`src/rtl/pi_com_pkg.sv`:
```
// Shared definitions for the PET-clone SPI command link: command byte layout,
// command lengths and the initiator FSM encoding.
package pi_com_pkg;

    localparam logic [2:0] CMD_LEN_READ_NEXT = 3'd1;
    localparam logic [2:0] CMD_LEN_READ      = 3'd3;
    localparam logic [2:0] CMD_LEN_WRITE     = 3'd4;

    localparam int CMD_LEN_MSB = 7;
    localparam int CMD_LEN_LSB = 5;
    localparam int CMD_A16_BIT = 0;

    typedef enum logic [2:0] {
        ST_IDLE      = 3'd0,
        ST_SELECT    = 3'd1,
        ST_SHIFT     = 3'd2,
        ST_WAIT_DONE = 3'd3,
        ST_READ_DATA = 3'd4,
        ST_DESELECT  = 3'd5,
        ST_RESPOND   = 3'd6
    } pi_init_state_e;

    function automatic logic [7:0] make_cmd(input logic [2:0] len, input logic a16);
        logic [7:0] c;
        c = 8'h00;
        c[CMD_LEN_MSB:CMD_LEN_LSB] = len;
        c[CMD_A16_BIT] = a16;
        return c;
    endfunction

endpackage

```
`src/rtl/spi_master_byte.sv`:
```
// Mode-0 SPI byte shifter. A start on the final cycle of a byte (byte_done_o)
// chains the next byte with no SCLK gap.
module spi_master_byte #(
    parameter int CLK_DIV = 4
) (
    input  logic       sys_clk,
    input  logic       reset,
    input  logic       start_i,
    input  logic [7:0] tx_byte_i,
    input  logic       miso_i,
    output logic       sclk_o,
    output logic       mosi_o,
    output logic [7:0] rx_byte_o,
    output logic       byte_done_o
);
    localparam int DIV_W = $clog2(CLK_DIV);

    logic             active_q;
    logic             sclk_q;
    logic             mosi_q;
    logic [DIV_W-1:0] div_q;
    logic [2:0]       bit_q;
    logic [7:0]       tx_q;
    logic [7:0]       rx_q;
    logic             tick;

    assign tick        = active_q && (div_q == '0);
    assign byte_done_o = tick && sclk_q && (bit_q == 3'd0);
    assign sclk_o      = sclk_q;
    assign mosi_o      = mosi_q;
    assign rx_byte_o   = rx_q;

    always_ff @(posedge sys_clk) begin
        if (reset) begin
            active_q <= 1'b0;
            sclk_q   <= 1'b0;
            mosi_q   <= 1'b0;
            div_q    <= '0;
            bit_q    <= 3'd0;
            tx_q     <= 8'h00;
            rx_q     <= 8'h00;
        end else if (start_i && (!active_q || byte_done_o)) begin
            active_q <= 1'b1;
            sclk_q   <= 1'b0;
            mosi_q   <= tx_byte_i[7];
            tx_q     <= {tx_byte_i[6:0], 1'b0};
            div_q    <= DIV_W'(CLK_DIV - 1);
            bit_q    <= 3'd7;
        end else if (tick) begin
            div_q <= DIV_W'(CLK_DIV - 1);
            if (!sclk_q) begin
                // MISO is taken on the same cycle SCLK rises
                sclk_q <= 1'b1;
                rx_q   <= {rx_q[6:0], miso_i};
            end else begin
                sclk_q <= 1'b0;
                if (bit_q == 3'd0) begin
                    active_q <= 1'b0;
                    mosi_q   <= 1'b0;
                end else begin
                    bit_q  <= bit_q - 3'd1;
                    mosi_q <= tx_q[7];
                    tx_q   <= {tx_q[6:0], 1'b0};
                end
            end
        end else if (active_q) begin
            div_q <= div_q - DIV_W'(1);
        end
    end

endmodule

```
`src/rtl/spi_cmd_initiator.sv`:
```
// SPI master issuing one PET-clone bus command per request and waiting for the
// responder's done strobe; read-next is used for sequential reads.
module spi_cmd_initiator
    import pi_com_pkg::*;
#(
    parameter int CLK_DIV      = 4,
    parameter int DONE_TIMEOUT = 1024
) (
    input  logic        sys_clk,
    input  logic        reset,
    input  logic        req_valid,
    output logic        req_ready,
    input  logic        req_rw_b,
    input  logic [16:0] req_addr,
    input  logic [7:0]  req_data,
    output logic        rsp_valid,
    output logic [7:0]  rsp_data,
    output logic        rsp_err,
    output logic        spi_cs_n,
    output logic        spi_sclk,
    output logic        spi_mosi,
    input  logic        spi_miso,
    input  logic        done_in,
    output logic [2:0]  state
);
    localparam int CNT_W = $clog2(DONE_TIMEOUT + 2 * CLK_DIV);

    pi_init_state_e state_q, state_d;
    logic [CNT_W-1:0] cnt_q, cnt_d;
    logic [1:0]  idx_q, idx_d, last_idx_q, tx_idx;
    logic        rw_q;
    logic [16:0] addr_q, last_addr_q, last_addr_d, next_addr;
    logic [7:0]  data_q, cmd_q, rsp_data_q, rsp_data_d, seq_byte, tx_byte, rx_byte;
    logic        err_q, err_d, seq_valid_q, seq_valid_d, cs_n_q, cs_n_d;
    logic        done_s1_q, done_s2_q;
    logic        accept, use_next, byte_start, byte_done;

    assign accept    = req_valid && (state_q == ST_IDLE);
    assign next_addr = last_addr_q + 17'd1;
    assign use_next  = req_rw_b && seq_valid_q && (req_addr == next_addr);
    assign tx_idx    = (state_q == ST_SHIFT) ? idx_q + 2'd1 : 2'd0;

    always_comb begin
        seq_byte = addr_q[7:0];
        case (tx_idx)
            2'd0:    seq_byte = cmd_q;
            2'd1:    seq_byte = rw_q ? addr_q[15:8] : data_q;
            2'd2:    seq_byte = rw_q ? addr_q[7:0]  : addr_q[15:8];
            default: seq_byte = addr_q[7:0];
        endcase
    end

    always_comb begin
        state_d     = state_q;
        cnt_d       = cnt_q;
        idx_d       = idx_q;
        err_d       = err_q;
        rsp_data_d  = rsp_data_q;
        last_addr_d = last_addr_q;
        seq_valid_d = seq_valid_q;
        byte_start  = 1'b0;
        tx_byte     = seq_byte;
        case (state_q)
            ST_IDLE: if (accept) begin
                state_d = ST_SELECT;
                cnt_d   = CNT_W'(CLK_DIV - 1);
                err_d   = 1'b0;
            end
            ST_SELECT: if (cnt_q == '0) begin
                byte_start = 1'b1;
                idx_d      = 2'd0;
                state_d    = ST_SHIFT;
            end else begin
                cnt_d = cnt_q - CNT_W'(1);
            end
            ST_SHIFT: if (byte_done) begin
                if (idx_q == last_idx_q) begin
                    state_d = ST_WAIT_DONE;
                    cnt_d   = CNT_W'(DONE_TIMEOUT - 1);
                end else begin
                    byte_start = 1'b1;
                    idx_d      = idx_q + 2'd1;
                end
            end
            ST_WAIT_DONE: begin
                tx_byte = 8'h00;
                if (done_s2_q) begin
                    if (rw_q) begin
                        byte_start = 1'b1;
                        state_d    = ST_READ_DATA;
                    end else begin
                        state_d = ST_DESELECT;
                        cnt_d   = CNT_W'(2 * CLK_DIV - 1);
                    end
                end else if (cnt_q == '0) begin
                    err_d       = 1'b1;
                    seq_valid_d = 1'b0;
                    state_d     = ST_DESELECT;
                    cnt_d       = CNT_W'(2 * CLK_DIV - 1);
                end else begin
                    cnt_d = cnt_q - CNT_W'(1);
                end
            end
            ST_READ_DATA: if (byte_done) begin
                rsp_data_d = rx_byte;
                state_d    = ST_DESELECT;
                cnt_d      = CNT_W'(2 * CLK_DIV - 1);
            end
            ST_DESELECT: if (cnt_q == '0) begin
                state_d = ST_RESPOND;
            end else begin
                cnt_d = cnt_q - CNT_W'(1);
            end
            ST_RESPOND: begin
                state_d = ST_IDLE;
                if (!err_q) begin
                    last_addr_d = addr_q;
                    seq_valid_d = 1'b1;
                end
            end
            default: state_d = ST_IDLE;
        endcase
        cs_n_d = !((state_d == ST_SELECT) || (state_d == ST_SHIFT) ||
                   (state_d == ST_WAIT_DONE) || (state_d == ST_READ_DATA));
    end

    always_ff @(posedge sys_clk) begin
        if (reset) begin
            state_q     <= ST_IDLE;
            cnt_q       <= '0;
            idx_q       <= 2'd0;
            last_idx_q  <= 2'd0;
            rw_q        <= 1'b0;
            addr_q      <= 17'h0;
            data_q      <= 8'h00;
            cmd_q       <= 8'h00;
            err_q       <= 1'b0;
            rsp_data_q  <= 8'h00;
            last_addr_q <= 17'h0;
            seq_valid_q <= 1'b0;
            cs_n_q      <= 1'b1;
            done_s1_q   <= 1'b0;
            done_s2_q   <= 1'b0;
        end else begin
            state_q     <= state_d;
            cnt_q       <= cnt_d;
            idx_q       <= idx_d;
            err_q       <= err_d;
            rsp_data_q  <= rsp_data_d;
            last_addr_q <= last_addr_d;
            seq_valid_q <= seq_valid_d;
            cs_n_q      <= cs_n_d;
            done_s1_q   <= done_in;
            done_s2_q   <= done_s1_q;
            if (accept) begin
                rw_q       <= req_rw_b;
                addr_q     <= req_addr;
                data_q     <= req_data;
                cmd_q      <= use_next ? make_cmd(CMD_LEN_READ_NEXT, 1'b0) :
                              req_rw_b ? make_cmd(CMD_LEN_READ, req_addr[16]) :
                                         make_cmd(CMD_LEN_WRITE, req_addr[16]);
                last_idx_q <= !req_rw_b ? 2'd3 : (use_next ? 2'd0 : 2'd2);
            end
        end
    end

    spi_master_byte #(.CLK_DIV(CLK_DIV)) u_byte (
        .sys_clk     (sys_clk),
        .reset       (reset),
        .start_i     (byte_start),
        .tx_byte_i   (tx_byte),
        .miso_i      (spi_miso),
        .sclk_o      (spi_sclk),
        .mosi_o      (spi_mosi),
        .rx_byte_o   (rx_byte),
        .byte_done_o (byte_done)
    );

    assign req_ready = (state_q == ST_IDLE);
    assign rsp_valid = (state_q == ST_RESPOND);
    assign rsp_err   = err_q;
    assign rsp_data  = rsp_data_q;
    assign spi_cs_n  = cs_n_q;
    assign state     = state_q;

endmodule

```
`config.mk`:
```
export PLATFORM = asap7
export DESIGN_NAME = spi_cmd_initiator
export DESIGN_NICKNAME = d
export VERILOG_FILES = /design/src/rtl/pi_com_pkg.sv /design/src/rtl/spi_master_byte.sv /design/src/rtl/spi_cmd_initiator.sv
export SDC_FILE = /design/constraint.sdc
export NUM_CORES = 1
export LEC_CHECK = 0
export BUFFER_PORTS_ARGS = -buffer_cell BUFx4_ASAP7_75t_R
export CAP_MARGIN = 40
export CORE_MARGIN = 1
export CORE_UTILIZATION = 45
export CORNER = BC
export CTS_CLUSTER_DIAMETER = 50
export DETAILED_ROUTE_END_ITERATION = 8
export HOLD_SLACK_MARGIN = 10.0
export PLACE_DENSITY = 0.71
export RECOVER_POWER = 25
export SLEW_MARGIN = 20
export SYNTH_ARGS = -nofsm -noshare
export SYNTH_HDL_FRONTEND = slang
export SYNTH_HIERARCHICAL = 1
export SYNTH_MINIMUM_KEEP_SIZE = 0
export SYNTH_SLANG_ARGS = --single-unit
```
`constraint.sdc`:
```
# times in ps, capacitances in fF
create_clock -name sys_clk -period 416 [get_ports sys_clk]
set_clock_uncertainty 10 [all_clocks]
set_input_delay 41.6 -clock sys_clk [delete_from_list [all_inputs] [get_ports sys_clk]]
set_output_delay 41.6 -clock sys_clk [all_outputs]
set_load 1 [all_outputs]
```
Word-level counts from Yosys, hierarchy flattened
Index checks and enable logic that the tools add are counted.
{ "totals": {"ff_bits": 105, "latch_bits": 0, "mem_bits_rw": 0, "mem_bits_ro": 0, "input_bits": 31, "out_inout_bits": 17, "wordCells": 160, "memories": 0} }
{ "op_classes": {"n_addsub": 5, "n_mul": 0, "div_mod_pow": 0, "order_cmp": 0, "n_eq_ne": 26, "shift": 0, "mux": 66, "bitwise_logic": 3, "n_reduce_logical": 38} }
{ "op_table": {"columns": ["operator", "n"], "rows": [
  ["2-to-1 mux 11 bit", 8],
  ["2-to-1 mux 8 bit", 9],
  ["one-hot mux 11 bit (5 select lines)", 1],
  ["2-to-1 mux 3 bit", 12],
  ["one-hot mux 8 bit (3 select lines)", 1],
  ["2-to-1 mux 1 bit", 21],
  ["2-to-1 mux 2 bit", 9],
  ["one-hot mux 3 bit (6 select lines)", 1],
  ["adder 17 x 1 -> 17 bit (second input constant)", 1],
  ["== test 17 bit", 1],
  ["== test 3 x 2 -> 1 bit (second input constant)", 4],
  ["== test 3 bit (second input constant)", 4],
  ["!= test 2 bit (second input constant)", 6],
  ["AND reduction 4 bit", 3],
  ["nonzero test 2 bit", 6],
  ["zero test 11 bit", 1],
  ["subtractor 11 x 1 -> 11 bit (second input constant)", 1],
  ["!= test 2 x 1 -> 1 bit (second input constant)", 5],
  ["AND reduction 3 bit", 3],
  ["logical AND 1 bit", 7],
  ["AND reduction 7 bit", 1],
  ["== test 3 x 1 -> 1 bit (second input constant)", 2],
  ["zero test 3 bit", 2],
  ["AND reduction 2 bit", 3],
  ["other kinds (17)", 26]
]} }

Depth between registers and ports, before layout
Gate-level depths: netlist (run 1).
{ "logic_depth": {"word_depth": 11, "depth_mapped": 14, "mapped_depth_nobuf": 10} }

Cells and area by module
Netlist (run 1), hierarchy kept.
{ "by_module_without_submodules": {"columns": ["mod", "n_inst", "cells_per_inst", "area_each_um2", "seq_area_each_um2"], "rows": [
  ["spi_cmd_initiator", 1, 486, 61.338, 22.162],
  ["spi_master_byte", 1, 127, 16.665, 6.707]
]} }

Least setup slack after synthesis (run 1)
OpenSTA, ideal clock, no wires.
{ "synth_path": {"path_type": "register to register", "startpoint": "register cnt_q[0]", "endpoint": "register u_byte.tx_q[3]", "setup_ps": 15.2, "arrival_time_ps": 316.9, "required_ps": 390.8, "path_slack_ps": 73.9, "path_stages_with_launch": 12, "n_path_buf": 1, "path_cell_list": "DFFHQNx1 AND5x1 AND4x1 AND3x1 AND4x1 OA21x2 AO21x1 AND4x1 AO32x1 BUFx3 AND3x1 AO21x1"} }
{ "synth_via": {"elab_chain_cells": 6, "word_cells_on_any_way": 9, "cone_classes": "1 x eq/ne; 3 x mux; 5 x reduce/logical"} }
{ "synth_rtl": {"columns": ["item", "line_no", "text"], "rows": [
  ["start, declared", "spi_cmd_initiator.sv:29", "logic [CNT_W-1:0] cnt_q, cnt_d;"],
  ["start signal, assigned", "spi_cmd_initiator.sv:146", "cnt_q <= cnt_d;"],
  ["zero test 11 bit (*)", "spi_cmd_initiator.sv:69", "ST_SELECT: if (cnt_q == '0) begin"],
  ["2-to-1 mux 1 bit (*)", "spi_cmd_initiator.sv:69", null],
  ["one-hot mux 1 bit (3 select lines) (*)", "spi_cmd_initiator.sv:63", "case (state_q)"],
  ["named net byte_start", "spi_cmd_initiator.sv:36", "logic accept, use_next, byte_start, byte_done;"],
  ["logical AND 1 bit (*)", "spi_master_byte.sv:42", "end else if (start_i && (!active_q || byte_done_o)) begin"],
  ["!= test 2 x 1 -> 1 bit (no line) / nonzero test 2 bit (equally long branches)", null, null],
  ["AND reduction 3 bit (no line)", null, null],
  ["end signal, assigned", "spi_master_byte.sv:46", "tx_q <= {tx_byte_i[6:0], 1'b0};"],
  ["end signal, assigned", "spi_master_byte.sv:63", "tx_q <= {tx_q[6:0], 1'b0};"],
  ["end, declared", "spi_master_byte.sv:23", "logic [7:0] tx_q;"]
]} }
Mark *: on every way through the listed nets, which the timed path passes. The rest lies on a longest branch.
A chain may end at the register's enable or synchronous reset.

Worst setup path after layout (run 1)
{ "layout_path": {"startpoint": "register cnt_q[0]", "endpoint": "register u_byte.tx_q[7]"} }
Same word-level chain as after synthesis.

==> results.json, run 1 <==
{
  "critPathRequiredTime_ps": 456,
  "endpoint_kind": "flop",
  "drcViolationCount": 0,
  "cts_buffer_depth": 2,
  "min_from": "spi_miso",
  "period_needed_ps": 374,
  "finalSetupTns_ps": 0,
  "drive_gt1_share_pct": 39.1,
  "cpMostUsedCell": "AND4x1",
  "fmax_mhz": 2680,
  "setup_ws_ps": 42.2,
  "pre_cts_slack_ps": 41.6,
  "whs_ps": 13.9,
  "gp_congestion": 0.589,
  "worst_slew_pin_slew_ps": 168,
  "power_mw": 1.56,
  "grt_pass1_wl_microns": 2410,
  "crit_slowest_cell": "DFFHQNx1",
  "maxCapViolations": 0,
  "ir_worst_vdd_mv": 4.54,
  "diodes": 0,
  "p_per_area_nw_per_um2": 18300,
  "drtIter0Drc": 156,
  "crit_type": "flop to flop",
  "initial_core_util_pct": 45.9,
  "first_pass_iters": 4,
  "synth_nets": 644,
  "syn_inst": 613,
  "dpl.hpwl_microns": 1060,
  "ys_async_sr_fraction_pct": 0,
  "postLayoutCellArea_sq_um": 85.5,
  "vias_per_cell": 7.37,
  "reg2reg_from": "cnt_q[0]",
  "final_cell_mix": "DFFHQNx1, INVx1, OA211x2",
  "ys_ff_latch": 99,
  "drt-total-wl_microns": 1490,
  "setup_viol": 0,
  "critPathArrivalTime_ps": 413,
  "fp.dieW_microns": 15.2,
  "grt_max_degree": 73,
  "die-area_sq_um": 230,
  "worstPathMaxFanout": 14,
  "ant_nets": 0,
  "layout_commonest_cell": "DFFHQNx1",
  "core_area_sq_um": 170,
  "nets": 678,
  "die_h_microns": 15.2,
  "rsz0062_at_grt": "no",
  "path_clk_slew_ps": 24,
  "ys_types": 39,
  "h-tree-depth": 3,
  "relSlewSlack_pct": 47.6,
  "avgSynthCellArea_sq_um": 0.127,
  "clkLatencyLatePin_ps": 51,
  "num_vias": 5514,
  "grt.overflow.total": 0,
  "place.port_buffers": 47,
  "drv_slew": 0,
  "seq_area_frac_synth_pct": 37.0,
  "path_cells": "AND5x1, AND4x1, AND3x1, AND4x1, OA21x2, AO21x1, AND4x1, AO32x1, NOR2x1, AO32x1",
  "final_hold_viol_count": 0,
  "tritoncts": "done",
  "power_leakage_nw": 55.8,
  "worstSetupStartpoint": "cnt_q[0]",
  "cts_root_buffer": "BUFx4",
  "syn2layout_area_growth_pct": 9.57,
  "yosys_warnings": 33,
  "fin_crit_sh_pct": 89.8,
  "cts_setup_buffers": 0,
  "ios": 48,
  "grt_pass1_vias": 5132,
  "syn_area_sq_um": 78.0,
  "cts-buffers-inserted": 9,
  "min_path_type": "primary input to flop",
  "cp-start-kind": "flop",
  "max_stage_delay_ps": 50,
  "dpl_cell_area_sq_um": 82.8,
  "outcome": "complete, no violations",
  "clkSinkCount": 99,
  "synthFlopType": "DFFHQNx1",
  "grt_usage_pct": 8.04,
  "rows": 48,
  "wl_per_cell_microns": 1.99
}
==> flip-flops by register name, summed over array words and instances (netlist names), 2 cells and up <==
name              count
addr_q               17
cmd_q                 3
cnt_q                11
data_q                8
idx_q                 2
last_addr_q          17
last_idx_q            2
rsp_data              8
state                 3
u_byte/bit_q          3
u_byte/div_q          2
u_byte/rx_byte_o      8
u_byte/tx_q           7
==> cells in the mapped netlist (3+ instances only) <==
cell | count | share of area (%)
OA211x2 | 66 | 9.9
XOR2x2 | 4 | 0.82
OAI21x1 | 11 | 1.6
AOI21x1 | 4 | 0.60
BUFx2 | 35 | 3.3
AO221x1 | 6 | 1.1
AND3x1 | 27 | 3.0
NAND2x1 | 61 | 6.8
AND2x2 | 16 | 1.8
OR3x1 | 13 | 1.5
XNOR2x2 | 21 | 4.3
NOR2x1 | 19 | 2.1
BUFx3 | 4 | 0.45
OA22x2 | 5 | 0.93
AND4x1 | 5 | 0.65
INVx1 | 77 | 4.3
DFFHQNx1 | 99 | 37
OAI22x1 | 11 | 2.1
OR4x1 | 10 | 1.3
AOI211x1 | 3 | 0.67
OA21x2 | 26 | 3.4
OR5x1 | 6 | 0.90
AO32x1 | 13 | 1.9
OR2x2 | 22 | 2.5
AO21x1 | 29 | 3.3
OR4x2 | 3 | 0.45
==> worst max-delay path: cells and delay by family, from the launching register on <==
family             cells  cell delay (ps)
and+or+nand+nor        6              189
AOI/OAI and AO/OA      4              118
DFF                    1               50
==> power by group <==
part           internal, mW  switching [mW]  total (mW)
Sequential            0.518           0.102       0.620
Combinational         0.359           0.379       0.739
Clock                0.0743           0.127       0.202
Total                 0.952           0.609        1.56
==> stage by stage <==
step                utilization [%]  std cells
floorplan                         -        613
global placement               48.7        719
detailed placement             48.7        719
CTS                            50.2        747
global route                   50.3        748
finish                         50.3        748
==> final timing paths <==
path | endpoint | slack (ps) | cells past startpoint
setup / recovery | u_byte/tx_q[7] | 42 | 10
hold / removal | u_byte/rx_byte_o[0] | 14 | 3
setup reg to reg | u_byte/tx_q[7] | 42 | 10
hold reg to reg | done_s2_q | 24 | 1
==> layout make-up <==
type / instances / area [sq um]
Inverter: 78 / 3.43
Sequential cell: 99 / 28.9
Clock inverter: 4 / 0.598
Clock buffer: 12 / 1.22
Timing Repair Buffer: 64 / 6.04
Multi-Input combinational cell: 395 / 42.5
Tap cell: 96 / 2.80
Fill cell: 866 / 84.6
==> cells by family (layout without fill, tap and decap cells) <==
| kind of cell | Yosys count | count (layout) | synth area share, % |
|---|---|---|---|
| simple gates | 191 | 191 | 22.8 |
| buf+inv | 119 | 158 | 8.49 |
| xor+xnor | 26 | 26 | 5.36 |
| compound gates | 178 | 178 | 26.3 |
| flops | 99 | 99 | 37.0 |
==> metal layers <==
layer	GRT usage, %	wire length (microns)
M2	18.6	620
M3	16.2	737
M4	1.81	97
M5	2.44	36
M6	0	0
M7	0	0
==> repair_timing <==
action	in CTS	in global routing
hold buffers	12	1
resized for setup	0	0
endpoints found under the hold margin	16	1
No activity file was read; power rests on OpenSTA's default activity.
==> run 2: changes to the inputs <==
--- a/config.mk
+++ b/config.mk
@@ -13,7 +13,7 @@
 export CTS_CLUSTER_DIAMETER = 50
 export DETAILED_ROUTE_END_ITERATION = 8
 export HOLD_SLACK_MARGIN = 10.0
-export PLACE_DENSITY = 0.71
+export PLACE_DENSITY = 0.73
 export RECOVER_POWER = 25
 export SLEW_MARGIN = 20
 export SYNTH_ARGS = -nofsm -noshare
==> run 2 against run 1 <==
Effect of this change: cell count unchanged; first-iteration DRC count rose by 3.8%; combinational power about the same; die area did not move; non-clock buffer count did not move; clock power increased by 36%; sequential share of layout area down 0.48 points; global-route usage fell by 0.11 points; setup slack improved by 4.4 ps; critical path depth unchanged.
==> results.json, run 2 (synthesis gave the netlist of run 1 again) <==
{
  "outcome": "complete, no violations",
  "place.port_buffers": 47,
  "crit_type": "flop to flop",
  "diodes": 0,
  "min_delay_worst_endpoint": "last_idx_q[0]",
  "setup_ws_ps": 46.6,
  "reg2reg_from": "cnt_q[0]",
  "die_h_microns": 15.2,
  "min_path_type": "primary input to flop",
  "cts_buffer_depth": 2,
  "cts_setup_buffers": 0,
  "largestRegisters": "addr_q: 17 flops, last_addr_q: 17 flops, cnt_q: 11 flops",
  "p_per_area_nw_per_um2": 18800,
  "ios": 48,
  "grt_pass1_vias": 5032,
  "first_pass_iters": 4,
  "cts_root_buffer": "BUFx4",
  "ant_nets": 0,
  "maxCapViolations": 0,
  "cts-resized-gates": 0,
  "clkSinkCount": 99,
  "cts-buffers-inserted": 9,
  "drcViolationCount": 0,
  "path_clk_slew_ps": 23,
  "rows": 48,
  "cp-start-kind": "flop",
  "rrSetupSlack_ps": 47,
  "tritoncts": "done",
  "critPathArrivalTime_ps": 411,
  "cts_hold_buf": 12,
  "finalSetupTns_ps": 0,
  "hold_path_depth": 3,
  "grt.overflow.total": 0,
  "min_from": "req_valid",
  "power_mw": 1.63,
  "h-tree-depth": 3,
  "clkLatencyLatePin_ps": 53,
  "setup_viol": 0,
  "wl_per_cell_microns": 1.96,
  "core_area_sq_um": 170,
  "drv_slew": 0,
  "layout_commonest_cell": "DFFHQNx1",
  "postLayoutCellArea_sq_um": 86.7,
  "worstSetupStartpoint": "cnt_q[0]",
  "pre_cts_slack_ps": 42.2,
  "fin_crit_sh_pct": 88.8,
  "critPathRequiredTime_ps": 457,
  "rsz0062_at_grt": "no",
  "fmax_mhz": 2710,
  "syn2layout_area_growth_pct": 11.1,
  "ir_worst_vdd_mv": 4.90,
  "drive_gt1_share_pct": 39.1,
  "drt-total-wl_microns": 1470,
  "endpoint_kind": "flop",
  "worstPathMaxFanout": 14,
  "relSlewSlack_pct": 53.9,
  "initial_core_util_pct": 45.9,
  "reg2reg_depth": 10,
  "fp.dieW_microns": 15.2,
  "gp_congestion": 0.574,
  "final_hold_viol_count": 0,
  "power_leakage_nw": 56.7,
  "r2r_end": "u_byte/tx_q[7]",
  "num_vias": 5447,
  "final_cell_mix": "DFFHQNx1, INVx1, OA211x2",
  "drtIter0Drc": 162,
  "period_needed_ps": 369,
  "vias_per_cell": 7.28,
  "worst_slew_pin_slew_ps": 147,
  "dpl_cell_area_sq_um": 82.8,
  "fillers": 871,
  "dpl.hpwl_microns": 1050,
  "grt_usage_pct": 7.93,
  "grt_pass1_wl_microns": 2380,
  "die-area_sq_um": 230,
  "grt_max_degree": 40,
  "nets": 678
}
[run 2: cell types whose count changed in the layout (fill, tap and decap cells not counted)]
cell,delta
BUFx24,+2
INVx5,-2
INVx3,-1
BUFx4f,-1
INVx6,+1
BUFx2,-1
CKINVDCx6p67,+2
[run 2: metal layers]
layer	up-vias	routed length (microns)	global-route usage, %
M1	2206	-	-
M6	0	0	0
M4	42	86	1.62
M7	-	0	0
M5	0	44	2.64
M2	2950	611	18.3
M3	249	726	15.9
[run 2: final cells by class]
class / count / area [sq um] / share of cell area (%)
flip-flops and latches: 99 / 28.9 / 33.3
inverters: 78 / 3.43 / 3.95
clock inverters: 4 / 1.14 / 1.31
well taps: 96 / 2.80 / 3.23
clock buffers: 12 / 1.91 / 2.20
multi-input cells: 395 / 42.5 / 49.0
repair buffers: 64 / 6.04 / 6.96
[run 2: stage by stage]
stage          util, %  instances  hold slack [ps]
6_report          51.0        748             13.1
3_5_place_dp      48.7        719             24.0
4_1_cts           51.0        747             10.6
5_1_grt           51.0        748             11.5
3_3_place_gp      48.7        719             23.4
2_1_floorplan        -        613             22.8
[run 2: worst max-delay path by stage]
stage,endpoint,slack (ps),cells past startpoint
CTS,u_byte/tx_q[7],47,10
detailed placement,u_byte/tx_q[7],42,10
global placement,u_byte/tx_q[7],49,10
finish,u_byte/tx_q[7],47,10
floorplan,u_byte/tx_q[3],74,11
global route,u_byte/tx_q[7],32,10
[run 2: worst max-delay path, cell delays in order, from the launching register on]
cell,delay (ps)
DFFHQNx1,51
AND5x1,45
AND4x1,36
AND3x1,27
AND4x1,28
OA21x2,23
AO21x1,23
AND4x1,23
AO32x1,46
NOR2x1,29
AO32x1,25
[run 2: power breakdown]
group / switching [mW] / leakage, nW / internal, mW
registers: 0.103 / 16.1 / 0.518
clock network: 0.142 / 2.11 / 0.132
logic: 0.377 / 38.5 / 0.359
==> run 3: changes to the inputs <==
--- a/config.mk
+++ b/config.mk
@@ -5,15 +5,15 @@
 export SDC_FILE = /design/constraint.sdc
 export NUM_CORES = 1
 export LEC_CHECK = 0
-export BUFFER_PORTS_ARGS = -buffer_cell BUFx4_ASAP7_75t_R
+export BUFFER_PORTS_ARGS = -buffer_cell BUFx2_ASAP7_75t_R
 export CAP_MARGIN = 40
 export CORE_MARGIN = 1
 export CORE_UTILIZATION = 45
 export CORNER = BC
 export CTS_CLUSTER_DIAMETER = 50
 export DETAILED_ROUTE_END_ITERATION = 8
-export HOLD_SLACK_MARGIN = 10.0
-export PLACE_DENSITY = 0.73
+export HOLD_SLACK_MARGIN = 3.0
+export PLACE_DENSITY = 0.75
 export RECOVER_POWER = 25
 export SLEW_MARGIN = 20
 export SYNTH_ARGS = -nofsm -noshare
==> constraint.sdc (replaced) <==
# times in ps, capacitances in fF
create_clock -name sys_clk -period 320 [get_ports sys_clk]
set_clock_uncertainty 10 [all_clocks]
set_input_delay 32 -clock sys_clk [delete_from_list [all_inputs] [get_ports sys_clk]]
set_output_delay 32 -clock sys_clk [all_outputs]
set_load 1 [all_outputs]
==> run 3 against run 2 <==
Effect of this change: utilization is 0.96 points higher; clock power rose by 28%; hold slack got worse by 7.3 ps; cell count grew 4.3%; sequential share of layout area shrank 0.62 points; die area stayed put; combinational power increased by 47%; global-route usage is 0.35 points higher; critical path depth increased by 1; final area increased by 1.9%; setup slack worse by 36 ps; fmax up 19%; critical endpoint is now u_byte/tx_q[4].
==> results.json, run 3 (synthesis gave the netlist of run 1 again) <==
{
  "first_pass_iters": 4,
  "rrSetupSlack_ps": 11,
  "core_area_sq_um": 170,
  "power_mw": 2.21,
  "initial_core_util_pct": 45.9,
  "num_vias": 5669,
  "wl_per_cell_microns": 1.95,
  "die_h_microns": 15.2,
  "critPathRequiredTime_ps": 353,
  "maxCapViolations": 0,
  "drtIter0Drc": 168,
  "diodes": 0,
  "share_seq_of_total_power_pct": 35.2,
  "cp-start-kind": "flop",
  "cp.buffers_inverters": 1,
  "crit_slowest_cell": "DFFHQNx1",
  "cpMostUsedCell": "AND4x1",
  "grt_pass1_vias": 5410,
  "relSlewSlack_pct": 62.5,
  "ios": 48,
  "netSwitchingFraction_pct": 37.8,
  "crit_family": "simple AND/OR/NAND/NOR gates",
  "drcViolationCount": 0,
  "reg2reg_depth": 11,
  "ir_worst_vdd_mv": 6.64,
  "period_needed_ps": 309,
  "dpl.hpwl_microns": 1120,
  "min_path_type": "primary input to flop",
  "cts_root_buffer": "BUFx4",
  "max_stage_delay_ps": 47,
  "path_cells": "AND5x2, AND4x2, AND3x4, AND4x1, OA21x2, AO21x2, AND4x1, AO32x2, BUFx6f, AND3x1, AO21x1",
  "endpoint_kind": "flop",
  "grt_usage_pct": 8.28,
  "dp_cells": 741,
  "grt_pass1_wl_microns": 2490,
  "final_cell_count_no_fill": 780,
  "rows": 48,
  "final_cell_mix": "DFFHQNx1, INVx1, BUFx2",
  "final_hold_viol_count": 0,
  "switchingPower_uw": 834,
  "hold_path_depth": 3,
  "vias_per_cell": 7.27,
  "outcome": "complete, no violations",
  "nets": 710,
  "clkSinkCount": 99,
  "largestRegisters": "addr_q: 17 flops, last_addr_q: 17 flops, cnt_q: 11 flops",
  "rsz0062_at_grt": "no",
  "drive_gt1_share_pct": 42.7,
  "worst_slew_pin_slew_ps": 120,
  "power.share.clock_pct": 15.9,
  "worstPathMaxFanout": 8,
  "drt-total-wl_microns": 1520,
  "finalSetupTns_ps": 0,
  "cp_num_cells": 11,
  "fmax_mhz": 3230,
  "fp.dieW_microns": 15.2,
  "syn2layout_area_growth_pct": 13.2,
  "p_int_mw": 1.37,
  "pwr-share-comb_pct": 48.8,
  "cts_buffer_depth": 2,
  "grt.overflow.total": 0,
  "path_clk_slew_ps": 23,
  "die-area_sq_um": 230,
  "setup_viol": 0,
  "gp_congestion": 0.594,
  "drv_slew": 0,
  "fin_crit_sh_pct": 96.7,
  "power_leakage_nw": 58.3,
  "grt_max_degree": 48,
  "ant_nets": 0,
  "tritoncts": "done",
  "h-tree-depth": 3,
  "clkLatencyLatePin_ps": 52,
  "layout_commonest_cell": "DFFHQNx1",
  "crit_type": "flop to flop",
  "place.port_buffers": 47,
  "critPathArrivalTime_ps": 343,
  "cts-buffers-inserted": 9,
  "p_per_area_nw_per_um2": 25000
}
## run 3: cell count changes in the layout (fill, tap and decap cells not counted), sizes merged
cell / delta
INV: +1
BUF: +31
## run 3: final cells by class
cell class / instances / area [sq um]
clock buffers: 11 / 1.79
multi-input cells: 395 / 42.9
clock inverters: 5 / 1.20
fillers: 835 / 81.7
well taps: 96 / 2.80
repair buffers: 96 / 7.39
inverters: 78 / 3.43
flip-flops and latches: 99 / 28.9
## run 3: tightest hold or removal path, stage by stage
cell and delay, ps:
BUFx2 10, BUFx2 26, AOI21x1 10
## run 3: worst paths after layout
| check | from | endpoint |
|---|---|---|
| max | cnt_q[2] | u_byte/tx_q[4] |
| min | reset | u_byte/bit_q[2] |
| max reg2reg | cnt_q[2] | u_byte/tx_q[4] |
| min reg2reg | done_s1_q | done_s2_q |
## run 3: stage by stage
step           cell area (sq um)  hold slack [ps]  util [%]  setup slack (ps)
2_1_floorplan               78.3             16.7         -             -8.79
3_3_place_gp                83.7             24.2      49.2              6.75
3_5_place_dp                83.7             24.4      49.2              1.48
4_1_cts                     88.2             3.14      51.9              3.01
5_1_grt                     88.3             5.44      51.9              2.29
6_report                    88.3             5.76      51.9              10.6
## run 3: timing repair
action,in CTS,in global routing
endpoints found under the setup margin,0,5
setup buffers,0,0
endpoints found under the hold margin,18,2
gates resized for setup,0,1
hold buffers,21,2
## run 3: routing by layer
| metal | routed length [microns] | global-route usage (%) | vias up |
|---|---|---|---|
| M1 | - | - | 2270 |
| M2 | 574 | 18.0 | 3084 |
| M3 | 790 | 17.5 | 277 |
| M4 | 116 | 2.24 | 38 |
| M5 | 40 | 2.35 | 0 |
| M6 | 0 | 0 | 0 |
| M7 | 0 | 0 | - |
## run 3: power groups by stage
stage	Clock, mW	Combinational (mW)	Sequential [mW]
floorplan	0	0.912	0.792
global placement	0	1.05	0.796
detailed placement	0	1.06	0.797
CTS	0.353	1.07	0.777
global route	0.365	1.13	0.785
finish	0.351	1.08	0.777
